## src/rtl/seven_seg_scan_ctrl.sv

```systemverilog
// seven_seg_scan_ctrl: double-dabble BIN->BCD loader plus 4-digit multiplexed scan for one shared 7-seg decoder.
// Latency: display registers update on the edge ending cycle BIN_W+1 after accept; load_ready high again in cycle BIN_W+2.
// Backpressure: load_ready low while converting, loads offered then are ignored. Define SEVEN_SEG_LZB_EN for leading-zero blanking.
module seven_seg_scan_ctrl #(
    parameter int BIN_W       = 14,
    parameter int REFRESH_DIV = 50000
) (
    input  logic             clk,
    input  logic             rst_n,
    input  logic             load_valid,
    output logic             load_ready,
    input  logic [BIN_W-1:0] load_value,
    input  logic [3:0]       dp_mask,
    output logic [3:0]       digit_code,
    output logic             digit_dp,
    output logic [3:0]       anode_n,
    output logic             busy,
    output logic             overflow
);

    localparam int CNT_W = $clog2(BIN_W + 1);
    localparam int PRE_W = $clog2(REFRESH_DIV);

    typedef enum logic [1:0] {READY, SHIFT, COMMIT} state_t;

    state_t           state;
    logic [BIN_W-1:0] bin_sr;
    logic [15:0]      bcd;
    logic [15:0]      bcd_adj;
    logic [CNT_W-1:0] shift_cnt;
    logic [3:0]       dp_pend;
    logic             ovf_pend;

    logic [3:0][3:0]  disp_dig;
    logic [3:0][3:0]  disp_dig_nxt;
    logic [3:0][3:0]  new_dig;
    logic [3:0]       disp_dp;
    logic [3:0]       disp_dp_nxt;
    logic [3:0]       new_dp;

    logic [PRE_W-1:0] presc;
    logic             presc_tc;
    logic [1:0]       scan_idx;
    logic [1:0]       idx_nxt;

    always_comb begin
        bcd_adj = bcd;
        for (int i = 0; i < 4; i++) begin
            if (bcd[4*i +: 4] >= 4'd5) begin
                bcd_adj[4*i +: 4] = bcd[4*i +: 4] + 4'd3;
            end
        end
    end

    // Committed digit values; an out-of-range value shows as four blanks.
    always_comb begin
`ifdef SEVEN_SEG_LZB_EN
        logic lead;
        lead = 1'b1;
`endif
        new_dig = {4{4'hF}};
        new_dp  = 4'b0000;
        if (!ovf_pend) begin
            new_dig = bcd;
            new_dp  = dp_pend;
`ifdef SEVEN_SEG_LZB_EN
            for (int i = 3; i >= 1; i--) begin
                if (lead && new_dig[i] == 4'd0) begin
                    new_dig[i] = 4'hF;
                end else begin
                    lead = 1'b0;
                end
            end
`endif
        end
    end

    always_ff @(posedge clk or negedge rst_n) begin
        if (!rst_n) begin
            state      <= READY;
            load_ready <= 1'b1;
            busy       <= 1'b0;
            overflow   <= 1'b0;
            bin_sr     <= '0;
            bcd        <= '0;
            shift_cnt  <= '0;
            dp_pend    <= 4'b0000;
            ovf_pend   <= 1'b0;
            disp_dig   <= {4{4'hF}};
            disp_dp    <= 4'b0000;
        end else begin
            case (state)
                READY: begin
                    if (load_valid && load_ready) begin
                        bin_sr     <= load_value;
                        dp_pend    <= dp_mask;
                        bcd        <= '0;
                        shift_cnt  <= '0;
                        ovf_pend   <= 1'b0;
                        state      <= SHIFT;
                        load_ready <= 1'b0;
                        busy       <= 1'b1;
                    end
                end
                SHIFT: begin
                    // Any bit carried out of the 16-bit accumulator means the value needs a fifth digit (> 9999).
                    bcd       <= {bcd_adj[14:0], bin_sr[BIN_W-1]};
                    bin_sr    <= {bin_sr[BIN_W-2:0], 1'b0};
                    ovf_pend  <= ovf_pend | bcd_adj[15];
                    shift_cnt <= shift_cnt + CNT_W'(1);
                    if (shift_cnt == CNT_W'(BIN_W - 1)) begin
                        state <= COMMIT;
                    end
                end
                COMMIT: begin
                    disp_dig   <= new_dig;
                    disp_dp    <= new_dp;
                    overflow   <= ovf_pend;
                    state      <= READY;
                    load_ready <= 1'b1;
                    busy       <= 1'b0;
                end
                default: begin
                    state      <= READY;
                    load_ready <= 1'b1;
                    busy       <= 1'b0;
                end
            endcase
        end
    end

    // Scan outputs are fed from the next-cycle display contents so a commit is visible on the very next cycle.
    assign disp_dig_nxt = (state == COMMIT) ? new_dig : disp_dig;
    assign disp_dp_nxt  = (state == COMMIT) ? new_dp  : disp_dp;
    assign presc_tc     = (presc == PRE_W'(REFRESH_DIV - 1));
    assign idx_nxt      = presc_tc ? scan_idx + 2'd1 : scan_idx;

    always_ff @(posedge clk or negedge rst_n) begin
        if (!rst_n) begin
            presc      <= '0;
            scan_idx   <= 2'd0;
            anode_n    <= 4'b1110;
            digit_code <= 4'hF;
            digit_dp   <= 1'b0;
        end else begin
            presc      <= presc_tc ? '0 : presc + PRE_W'(1);
            scan_idx   <= idx_nxt;
            anode_n    <= ~(4'b0001 << idx_nxt);
            digit_code <= disp_dig_nxt[idx_nxt];
            digit_dp   <= disp_dp_nxt[idx_nxt];
        end
    end

endmodule

```

## config.mk

```make
export PLATFORM = asap7
export DESIGN_NAME = seven_seg_scan_ctrl
export DESIGN_NICKNAME = d
export VERILOG_FILES = /design/src/rtl/seven_seg_scan_ctrl.sv
export SDC_FILE = /design/constraint.sdc
export NUM_CORES = 1
export LEC_CHECK = 0
export CAP_MARGIN = 30
export CORE_MARGIN = 1
export CORE_UTILIZATION = 60
export CORNER = TC
export DETAILED_ROUTE_END_ITERATION = 10
export DONT_BUFFER_PORTS = 1
export PLACE_DENSITY = 0.8
export REMOVE_ABC_BUFFERS = 1
export SLEW_MARGIN = 30
export SYNTH_ARGS = -nofsm -noshare
export SYNTH_HDL_FRONTEND = slang
export SYNTH_SLANG_ARGS = --single-unit
```

## constraint.sdc

```tcl
# times in ps, capacitances in fF
create_clock -name clk -period 683 [get_ports clk]
set_input_delay 68.3 -clock clk [delete_from_list [all_inputs] [get_ports clk]]
set_output_delay 68.3 -clock clk [all_outputs]
set_load 1 [all_outputs]
```

; Yosys cells after proc, flatten, opt, wreduce, memory -nomap -nowiden
; Index checks and enable logic that the tools add are counted.
[word_totals]
reg_bits = 91
wordCells = 76
[op_classes]
n_addsub = 7
n_lt_le_gt_ge = 5
n_mux = 28
n_eq_ne = 6
n_reduce_logical = 7
bitwise = 3
n_shift = 1
[ops]
columns = cell, n
row1 = 16-bit two-way mux, 4
row2 = 4-bit two-way mux, 8
row3 = 16-bit case mux with 2 select lines, 1
row4 = 14-bit case mux with 2 select lines, 1
row5 = "16-bit by 1-bit adder with 16-bit output, second input constant", 1
row6 = "4-bit by 2-bit adder with 4-bit output, second input constant", 4
row7 = "16-bit == test, second input constant", 1
row8 = "4-bit by 3-bit >= comparator with 1-bit output, second input constant", 4
row9 = 14-bit two-way mux, 1
row10 = 4-bit binary-select mux with 2-bit select, 1
row11 = 4-bit case mux with 2 select lines, 1
row12 = 2-bit AND reduction, 4
row13 = 2-bit two-way mux, 3
row14 = 1-bit case mux with 2 select lines, 3
row15 = "4-bit by 1-bit adder with 4-bit output, second input constant", 1
row16 = "4-bit == test, second input constant", 1
row17 = "2-bit != test, second input constant", 2
row18 = 4-bit NOT, 1
row19 = 2-bit case mux with 2 select lines, 1
row20 = "1-bit by 2-bit << shifter with 4-bit output, first input constant", 1
row21 = "2-bit by 3-bit less-than comparator with 1-bit output, second input constant", 1
row22 = 1-bit two-way mux, 3
row23 = "2-bit by 1-bit adder with 2-bit output, second input constant", 1
row24 = 1-bit binary-select mux with 2-bit select, 1
row25 = 7 further kinds, 7

; Depth between registers and ports, before layout
; Gate-level depths: netlist of the first run.
[logic_depth]
word_depth = 4
ltp_mapped = 7

; Least setup slack after synthesis of the first run
; OpenSTA, ideal clock, no wires.
[synth_path]
path_type = register -> register
from = register presc[1]
to = register presc[14]
synth_period_minus_slack_ps = 332.6
setup_ps = 18.7
t_arrival_ps = 313.9
n_path_buf = 0
stages_incl_launch_ff = 7
setup_slack_ps = 350.4
cell_sequence = DFFASRHQNx1 -> OR5x1 -> OR3x1 -> OR3x1 -> OR3x1 -> XOR2x2 -> AND2x2
[synth_via]
elab_chain_len = 2
[synth_lines]
columns = item, line_no
row1 = from (decl), 41  ; logic [PRE_W-1:0] presc;
row2 = from (signal assigned), 146  ; presc <= presc_tc ? '0 : presc + PRE_W'(1);
row3 = 16-bit by 1-bit adder with 16-bit output / 16-bit == test (equally long branches), "146, 135"
row4 = 16-bit two-way mux *, 146
; Mark *: on every way between the ends. The rest lies on a longest branch, timed or not.
; A chain may end at the register's enable or synchronous reset.

; Worst setup path after layout of the first run
[layout_path]
from = register state[1]
to = register digit_dp
[layout_via]
elab_chain_len = 4
[layout_lines]
columns = item, line_no
row1 = from (decl), 26  ; state_t state;
row2 = from (signal assigned), 80  ; state <= READY;
row3 = from (signal assigned), 100  ; state <= SHIFT;
row4 = from (signal assigned), 112  ; state <= COMMIT;
row5 = 2-bit == test, 134  ; assign disp_dp_nxt = (state == COMMIT) ? new_dp : disp_dp;
row6 = 4-bit two-way mux, -
row7 = 1-bit binary-select mux with 2-bit select, 150  ; digit_dp <= disp_dp_nxt[idx_nxt];
row8 = 1-bit two-way mux (implied by the code), 150
row9 = to (signal assigned), 150
row10 = to (decl), 15  ; output logic digit_dp,
; No other way between the ends. The select of a mux whose other input is x is not followed.

==> impl_metrics.csv, run 1 <==
group,metric,value,unit
timing,relSlewSlack,27.8,%
yosys,netlist_instances,410,
critical_path,rrSetupSlack,308,ps
floorplanning,placementRows,38,
layout,antenna_cells,0,
grt,grt.overflow.total,0,
floorplanning,start_util,61.1,%
critical_path,endpoint_kind,"flop",
cts,cts-root-buf,"BUFx2",
layout,fin_nets,527,
yosys,ys_types,29,
critical_path,r2r_end,"digit_dp",
yosys,synth_area_per_cell,0.158,um^2
drt,first_pass_iters,4,
floorplanning,ios,33,
power_and_ir_drop,pwr_density_cell,2590,nW/um^2
job,drv_cap,0,
grt,grt_util_all_layers,9.12,%
timing,setup-violations-final,0,
floorplanning,die_x,12.4,um
cts,cts_buffers,9,
critical_path,critPathMaxFanout,13,
timing,fin_setup_tns,0,ps
drt,wl_per_cell,1.90,um
yosys,synth_seq_area_share,53.1,%
timing,rsz0062_at_grt,"false",
critical_path,start_kind,"flop",
yosys,synthArstFlopShare,100,%
timing,hold_viol,0,
placement,port_buffers,0,
timing,drv_slew,0,
drt,final_antenna_net_count,0,
critical_path,crit-reg2reg-launch,"state[1]",
layout,drive_above_1_share,19.4,%
drt,drt-total-wl,1.11,mm
cts,tritoncts,"built",
grt,grt_pass1_vias,3733,
cts,cts.sinks,91,
timing,worst_pin_slew,231,ps
layout,synthToLayoutAreaGrowth,11.5,%
timing,fmax,2670,MHz
cts,cts.clk_slew.worst_paths,43,ps
status,status,"complete, no violations",
placement,gp_congestion,0.539,
critical_path,cp-startpoint,"state[1]",
drt,drc,0,
hold_path,holdCritPathClass,"input pin to asynchronous set/reset pin",
timing,min_period_over_period,54.9,%
cts,cts_buffer_depth,2,
cts,clk_latency,68,ps
yosys,ys_warn_count,1,
placement,dp_worst_setup_slack,286,ps
critical_path,path_class,"flop to flop",
timing,setup_ws,308,ps
floorplanning,core,106,um^2
cts,htree_levels,3,
power_and_ir_drop,leakagePower,54.6,nW
critical_path,cp.required,733,ps
grt,grt_pass1_wl,1.81,mm
drt,avgViaCountPerCell,7.22,
timing,fin_skew,8.30,ps
floorplanning,die_y,12.4,um
yosys,synth_ff_type,"DFFASRHQNx1",
placement,hpwl,752,um
yosys,syn_area,65.0,um^2
drt,drt_iter0_markers,162,
critical_path,cp.arrival,425,ps
critical_path,rr_worst_depth,7,
critical_path,cp-endpoint,"digit_dp",
grt,grt_max_degree,92,
floorplanning,die_area,154,um^2
power_and_ir_drop,ir_worst_vdd,1210,uV
drt,dr_total_vias,4222,
yosys,ys_seq_elements,91,
timing,min_period,375,ps
-- power by group --
group          internal, mW  leakage [nW]  switching (mW)
Combinational       0.00180          38.6         0.00718
Sequential           0.0968          14.4       0.0000755
Clock                0.0324          1.61          0.0494
Total                 0.131          54.6          0.0566
-- routing by layer --
| metal | vias up | track usage [%] | routed length (um) |
|---|---|---|---|
| M2 | 2373 | 22.2 | 403 |
| M5 | 0 | 2.50 | 27 |
| M4 | 35 | 2.87 | 113 |
| M6 | 0 | 0 | 0 |
| M7 | - | 0 | 0 |
| M3 | 276 | 17.7 | 570 |
| M1 | 1538 | - | - |
-- worst max-delay path, stage by stage, from the launching register on --
cell,delay [ps]
DFFASRHQNx1,100
INVx1,64
NAND2x1,43
BUFx6f,37
OR3x1,36
OA211x2,39
NOR2x1,13
OA21x2,21
-- area by class of cell --
class                      count  area [um^2]
clock inverter                 1       0.0729
multi-input combinational    243         26.3
timing repair buffer          23         2.07
sequential                    91         34.5
tie                           91         3.98
clock buffer                  13         1.31
fill                         546         33.9
inverter                      47         2.06
tap                           76         2.22
-- flip-flops by register name, summed over array words and instances (netlist names) --
signal      cells
bin_sr         14
digit_dp        1
scan_idx        2
state           2
busy            1
anode_n         4
dp_pend         4
ovf_pend        1
digit_code      4
disp_dig       16
load_ready      1
overflow        1
presc          16
bcd            16
disp_dp         4
shift_cnt       4
-- synthesized netlist by cell type (5+ instances only) --
library cell	instances	area share, %
BUFx2	27	3.0
AND3x1	26	3.5
OR4x1	17	2.7
INVx1	47	3.2
DFFASRHQNx1	91	53
AO21x1	28	3.8
AOI21x1	17	3.1
AND2x2	11	1.5
OA222x2	12	3.2
OAI21x1	14	2.5
NAND2x1	18	2.4
AO32x1	5	0.90
XNOR2x2	10	2.5
AND4x1	15	2.4
OA21x2	10	1.6
XOR2x2	6	1.5
OAI22x1	8	1.8
OR3x1	14	1.9
OA211x2	8	1.4
NOR2x1	13	1.8
-- metrics by stage --
step	instances	utilization (%)	power (mW)	hold slack (ps)	area (um^2)
global route	585	68.1	0.193	6.28	72.5
detailed placement	550	65.2	0.104	49.8	69.3
CTS	572	67.1	0.187	0.0648	71.4
floorplan	472	-	0.104	41.6	66.8
finish	585	68.1	0.188	11.2	72.5
global placement	548	64.9	0.104	50.1	69.0
-- worst min-delay path by stage --
stage / start / to / depth (start not counted)
finish: rst_n / presc[2] / 2
global route: dp_mask[1] / dp_pend[1] / 2
CTS: load_value[1] / bin_sr[1] / 1
detailed placement: rst_n / presc[2] / 0
global placement: rst_n / presc[2] / 0
floorplan: rst_n / anode_n[1] / 0
-- placed cells by master, fill, tap and decap left out, drive strengths merged, types with 14 or more instances in the layout --
| cell type | instances |
|---|---|
| INV | 48 |
| OR3 | 15 |
| OR4 | 17 |
| TIEHI | 91 |
| NAND2 | 18 |
| OAI21 | 14 |
| AND4 | 15 |
| DFFASRHQN | 91 |
| AOI21 | 17 |
| AND3 | 27 |
| AO21 | 28 |
| BUF | 36 |
-- cell families after synthesis --
logic type	share of synthesized area (%)
other cells	0.0673
flops	53.1
compound gates	19.3
xor+xnor	3.95
simple gates	17.2
buf+inv	6.42
-- timing repair --
| item | CTS | global route |
|---|---|---|
| hold buffers | 8 | 11 |
| setup buffers | 0 | 0 |
| endpoints found under the hold margin | 98 | 15 |
Power figures use the tool's default switching activity.
==> run 2, diff against run 1 <==
clock period = 390 ps   (was 683 ps; I/O delays follow)
==> impl_metrics.csv, run 2 (synthesized netlist as in run 1, its figures left out) <==
group,metric,value,unit
drt,m4_length,135,um
cts,cts_buffers,9,
timing,rsz0062_at_grt,"false",
critical_path,critPathMaxFanout,5,
placement,dp.cells,557,
power_and_ir_drop,pwr_density_cell,4260,nW/um^2
drt,final_antenna_net_count,0,
floorplanning,core,106,um^2
drt,drt_iter0_markers,164,
power_and_ir_drop,leakagePower,58.1,nW
timing,fmax,2810,MHz
critical_path,crit_chain,"OR5x1 -> OR3x1 -> OR3x1 -> OR3x1 -> XOR2x2 -> AND2x2",
layout,top_regs,"bcd (16), disp_dig (16), presc (16)",
cts,cts.sinks,91,
critical_path,endpoint_kind,"flop",
cts,cts-root-buf,"BUFx2",
timing,drv_slew,0,
cts,tritoncts,"built",
critical_path,start_kind,"flop",
hold_path,holdCritPathClass,"input pin to asynchronous set/reset pin",
floorplanning,placementRows,38,
floorplanning,die_y,12.4,um
power_and_ir_drop,power,0.321,mW
status,status,"complete, no violations",
layout,layout.cells.non_filler,631,
grt,grt_max_degree,81,
timing,worst_pin_slew,175,ps
drt,drc,0,
grt,grt_pass1_vias,3994,
drt,wl_m2,399,um
floorplanning,ios,33,
drt,route.m3.wl,622,um
cts,htree_levels,3,
drt,first_pass_iters,4,
critical_path,cpLargestDelayFamily,"simple AND/OR/NAND/NOR gates",
critical_path,path_class,"flop to flop",
timing,relSlewSlack,45.2,%
drt,drt-total-wl,1.19,mm
floorplanning,die_x,12.4,um
critical_path,cp.required,443,ps
timing,hold_viol,0,
critical_path,cpMaxStageDelayCell,"DFFASRHQNx1",
floorplanning,start_util,61.1,%
critical_path,critPathMaxStageDelay,84,ps
placement,gp_congestion,0.561,
drt,dr_total_vias,4493,
layout,fin_nets,571,
grt,grt_pass1_wl,1.91,mm
layout,antenna_cells,0,
timing,fin_skew,10.8,ps
floorplanning,die_area,154,um^2
grt,grt_util_all_layers,9.53,%
critical_path,crit_buf_inv,0,
timing,min_period,355,ps
layout,drive_above_1_share,26.1,%
placement,port_buffers,0,
timing,fin_setup_tns,0,ps
drt,avgViaCountPerCell,7.12,
cts,clk_latency,73,ps
job,drv_cap,0,
layout,synthToLayoutAreaGrowth,16.0,%
timing,min_period_over_period,91.1,%
cts,cts_buffer_depth,2,
grt,grt.overflow.total,0,
layout,mostFrequentLayoutCells,"DFFASRHQNx1, TIEHIx1, BUFx2, INVx1, AO21x1",
critical_path,crit_top_cell,"OR3x1",
critical_path,cp.arrival,408,ps
cts,cts.clk_slew.worst_paths,43,ps
drt,wl_per_cell,1.88,um
timing,setup-violations-final,0,
power_and_ir_drop,ir_worst_vdd,2270,uV
placement,hpwl,755,um
==> run 2: cell count changes in the layout (fill, tap and decap cells not counted) <==
cell    before  now
BUFx8        2    1
BUFx10       2    0
INVx5        0    1
INVx3        1    3
INVx4        0    2
BUFx6f       4    0
BUFx2       28   67
BUFx3        0    9
==> run 2: cell type report <==
class,count,area (um^2)
flip-flops and latches,91,34.5
clock buffers,10,0.729
fillers,506,31.0
tie cells,91,3.98
well taps,76,2.22
repair buffers,67,5.12
inverters,47,2.06
clock inverters,6,0.496
multi-input cells,243,26.3
==> run 2: worst register-to-register path: cells and delay by family (launching register included) <==
kind,cells,stage delay (ps)
and+or+nand+nor,5,218
DFF,1,84
xor gates and xnor gates,1,37
==> run 2: stage by stage <==
stage | instance area, um^2 | hold slack [ps] | utilization, % | setup WS [ps]
after detailed placement | 69.8 | 20.8 | 65.6 | 44.9
after floorplan | 66.8 | 12.3 | - | 28.8
final | 75.4 | 2.11 | 70.8 | 34.6
after CTS | 74.4 | 0.805 | 70.0 | 35.4
after global routing | 75.4 | 3.38 | 70.8 | 28.1
after global placement | 69.8 | 21.2 | 65.6 | 51.0
==> run 2: where the power goes <==
part	total (mW)	switching, mW	internal (mW)
Clock	0.131	0.0981	0.0333
Sequential	0.169	0.000122	0.169
Combinational	0.0199	0.0138	0.00607
Total	0.321	0.112	0.209
==> run 2: worst paths after layout <==
kind / to / cells past startpoint / slack (ps) / start
worst max-delay path: presc[14] / 6 / 35 / presc[1]
worst min-delay path: presc[2] / 3 / 2 / rst_n
worst max register to register: presc[14] / 6 / 35 / presc[1]
worst min register to register: disp_dig[6] / 1 / 54 / disp_dig[6]
max in group asynchronous: digit_code[3] / 3 / 282 / rst_n
min in group clk: bin_sr[0] / 4 / 13 / load_value[0]
==> run 2: per-layer routing <==
layer	track usage [%]	share of wire [%]
M5	1.77	2.4
M6	0	0
M3	19.5	52
M4	3.00	11
M7	0	0
M2	22.7	34
==> run 2: what timing repair did <==
action / in CTS / in global routing
setup buffers: 0 / 0
hold endpoints to repair: 110 / 13
hold buffers: 45 / 13
setup endpoints to repair: 0 / 0
==> run 3, diff against run 2 <==
==> constraint.sdc (replaced) <==
# times in ps, capacitances in fF
create_clock -name clk -period 390 [get_ports clk]
set_input_delay 39 -clock clk [delete_from_list [all_inputs] [get_ports clk]]
set_output_delay 39 -clock clk [all_outputs]
set_load 5 [all_outputs]
==> impl_metrics.csv, run 3 (synthesized netlist as in run 1, its figures left out) <==
group,metric,value,unit
critical_path,cp.required,442,ps
critical_path,rrSetupSlack,34,ps
placement,port_buffers,0,
cts,tritoncts,"built",
critical_path,crit_top_cell,"OR3x1",
critical_path,cpMaxStageDelayCell,"DFFASRHQNx1",
cts,cts-root-buf,"BUFx2",
power_and_ir_drop,pwr_density_cell,4260,nW/um^2
cts,cts.clk_slew.worst_paths,40,ps
layout,stdcell_area,75.2,um^2
timing,min_period_over_period,91.3,%
power_and_ir_drop,p_comb_share,6.0,%
timing,drv_slew,0,
power_and_ir_drop,ir_worst_vdd,2180,uV
layout,utilization,70.7,%
cts,htree_levels,3,
cts,cts_buffers,9,
timing,worst_pin_slew,172,ps
drt,drt-total-wl,1.15,mm
critical_path,start_kind,"flop",
critical_path,crit-reg2reg-launch,"presc[0]",
cts,clk_latency,69,ps
timing,fin_setup_tns,0,ps
power_and_ir_drop,power,0.320,mW
grt,grt_max_degree,91,
power_and_ir_drop,p_clk_share,41.0,%
floorplanning,core,106,um^2
cts,cts.sinks,91,
power_and_ir_drop,intPower,0.216,mW
layout,fin_nets,568,
drt,drt_iter0_markers,153,
drt,avgViaCountPerCell,7.09,
floorplanning,start_util,61.1,%
drt,wl_per_cell,1.83,um
critical_path,cp.arrival,408,ps
timing,setup_ws,33.9,ps
timing,min_period,356,ps
status,status,"complete, no violations",
power_and_ir_drop,power.switching,0.104,mW
floorplanning,placementRows,38,
floorplanning,ios,33,
floorplanning,die_x,12.4,um
critical_path,rr_worst_depth,6,
cts,postCtsSetupBuffers,0,
critical_path,critPathMaxStageDelay,88,ps
power_and_ir_drop,switching_share,32.5,%
hold_path,holdCritPathClass,"input pin to asynchronous set/reset pin",
drt,first_pass_iters,4,
layout,mostFrequentLayoutCells,"DFFASRHQNx1, TIEHIx1, BUFx2, INVx1, AO21x1",
placement,hpwl,755,um
grt,grt.overflow.total,0,
layout,fill_cells,505,
layout,antenna_cells,0,
grt,grt_util_all_layers,9.40,%
layout,layout.cells.non_filler,628,
critical_path,endpoint_kind,"flop",
power_and_ir_drop,leakagePower,58.0,nW
timing,relSlewSlack,46.2,%
floorplanning,die_area,154,um^2
timing,hold_slack,3.30,ps
floorplanning,die_y,12.4,um
critical_path,critPathMaxFanout,6,
timing,rsz0062_at_grt,"false",
timing,hold_viol,0,
timing,fmax,2810,MHz
placement,placed_area,69.8,um^2
drt,dr_total_vias,4455,
timing,fin_skew,7.08,ps
drt,final_antenna_net_count,0,
placement,gp_congestion,0.556,
layout,top_regs,"bcd (16), disp_dig (16), presc (16)",
grt,grt_pass1_wl,1.89,mm
grt,grt_pass1_vias,4064,
critical_path,path_class,"flop to flop",
layout,synthToLayoutAreaGrowth,15.7,%
critical_path,r2r_end,"presc[14]",
layout,multiInputGateArea,26.3,um^2
drt,drc,0,
layout,drive_above_1_share,25.7,%
cts,cts_hold_buf,45,
timing,setup-violations-final,0,
cts,cts_buffer_depth,2,
job,drv_cap,0,
placement,dp.cells,557,
placement,dp_worst_setup_slack,45.5,ps
power_and_ir_drop,seqPwrFrac,52.9,%
critical_path,crit_chain,"OR5x1 -> OR3x1 -> OR3x1 -> OR3x1 -> XOR2x2 -> AND2x2",
layout,regArea,34.5,um^2
## run 3: cell types whose count changed in the layout (fill, tap and decap cells not counted)
cell   previous run  this run
INVx4             2         1
INVx5             1         0
BUFx8             1         2
BUFx2            67        65
## run 3: power groups by stage
stage	sequential, mW	combinational [mW]	clock, mW
CTS	0.170	0.0171	0.132
detailed placement	0.176	0.00616	0
finish	0.170	0.0194	0.131
global placement	0.176	0.00616	0
floorplan	0.176	0.00614	0
global route	0.169	0.0208	0.141
## run 3: area by class of cell
| cell class | count | share of cell area, % |
|---|---|---|
| multi-input combinational | 243 | 34.9 |
| tap | 76 | 2.95 |
| timing repair buffer | 64 | 6.51 |
| tie | 91 | 5.29 |
| clock buffer | 12 | 1.30 |
| sequential | 91 | 45.9 |
| inverter | 47 | 2.73 |
| clock inverter | 4 | 0.407 |
## run 3: how the worst max path moves through the flow
| stage | to | slack (ps) | depth (start not counted) | startpoint |
|---|---|---|---|---|
| 3_5_place_dp | presc[14] | 45 | 6 | presc[1] |
| 2_1_floorplan | digit_code[0] | 29 | 6 | state[1] |
| 4_1_cts | presc[14] | 37 | 6 | presc[1] |
| 3_3_place_gp | presc[14] | 51 | 6 | presc[1] |
| 5_1_grt | presc[14] | 30 | 6 | presc[1] |
| 6_report | presc[14] | 34 | 6 | presc[0] |
## run 3: worst max-delay path: cells and delay by family (launching register included)
kind                      cells  cell delay (ps)
xor gates and xnor gates      1               37
DFF                           1               88
and+or+nand+nor               5              214
## run 3: layer usage
layer	track usage, %	routed length [um]	vias up
M1	-	-	1622
M2	22.4	387	2447
M3	19.1	601	347
M4	2.16	130	39
M5	2.83	28	0
M6	0	0	0
M7	0	0	-
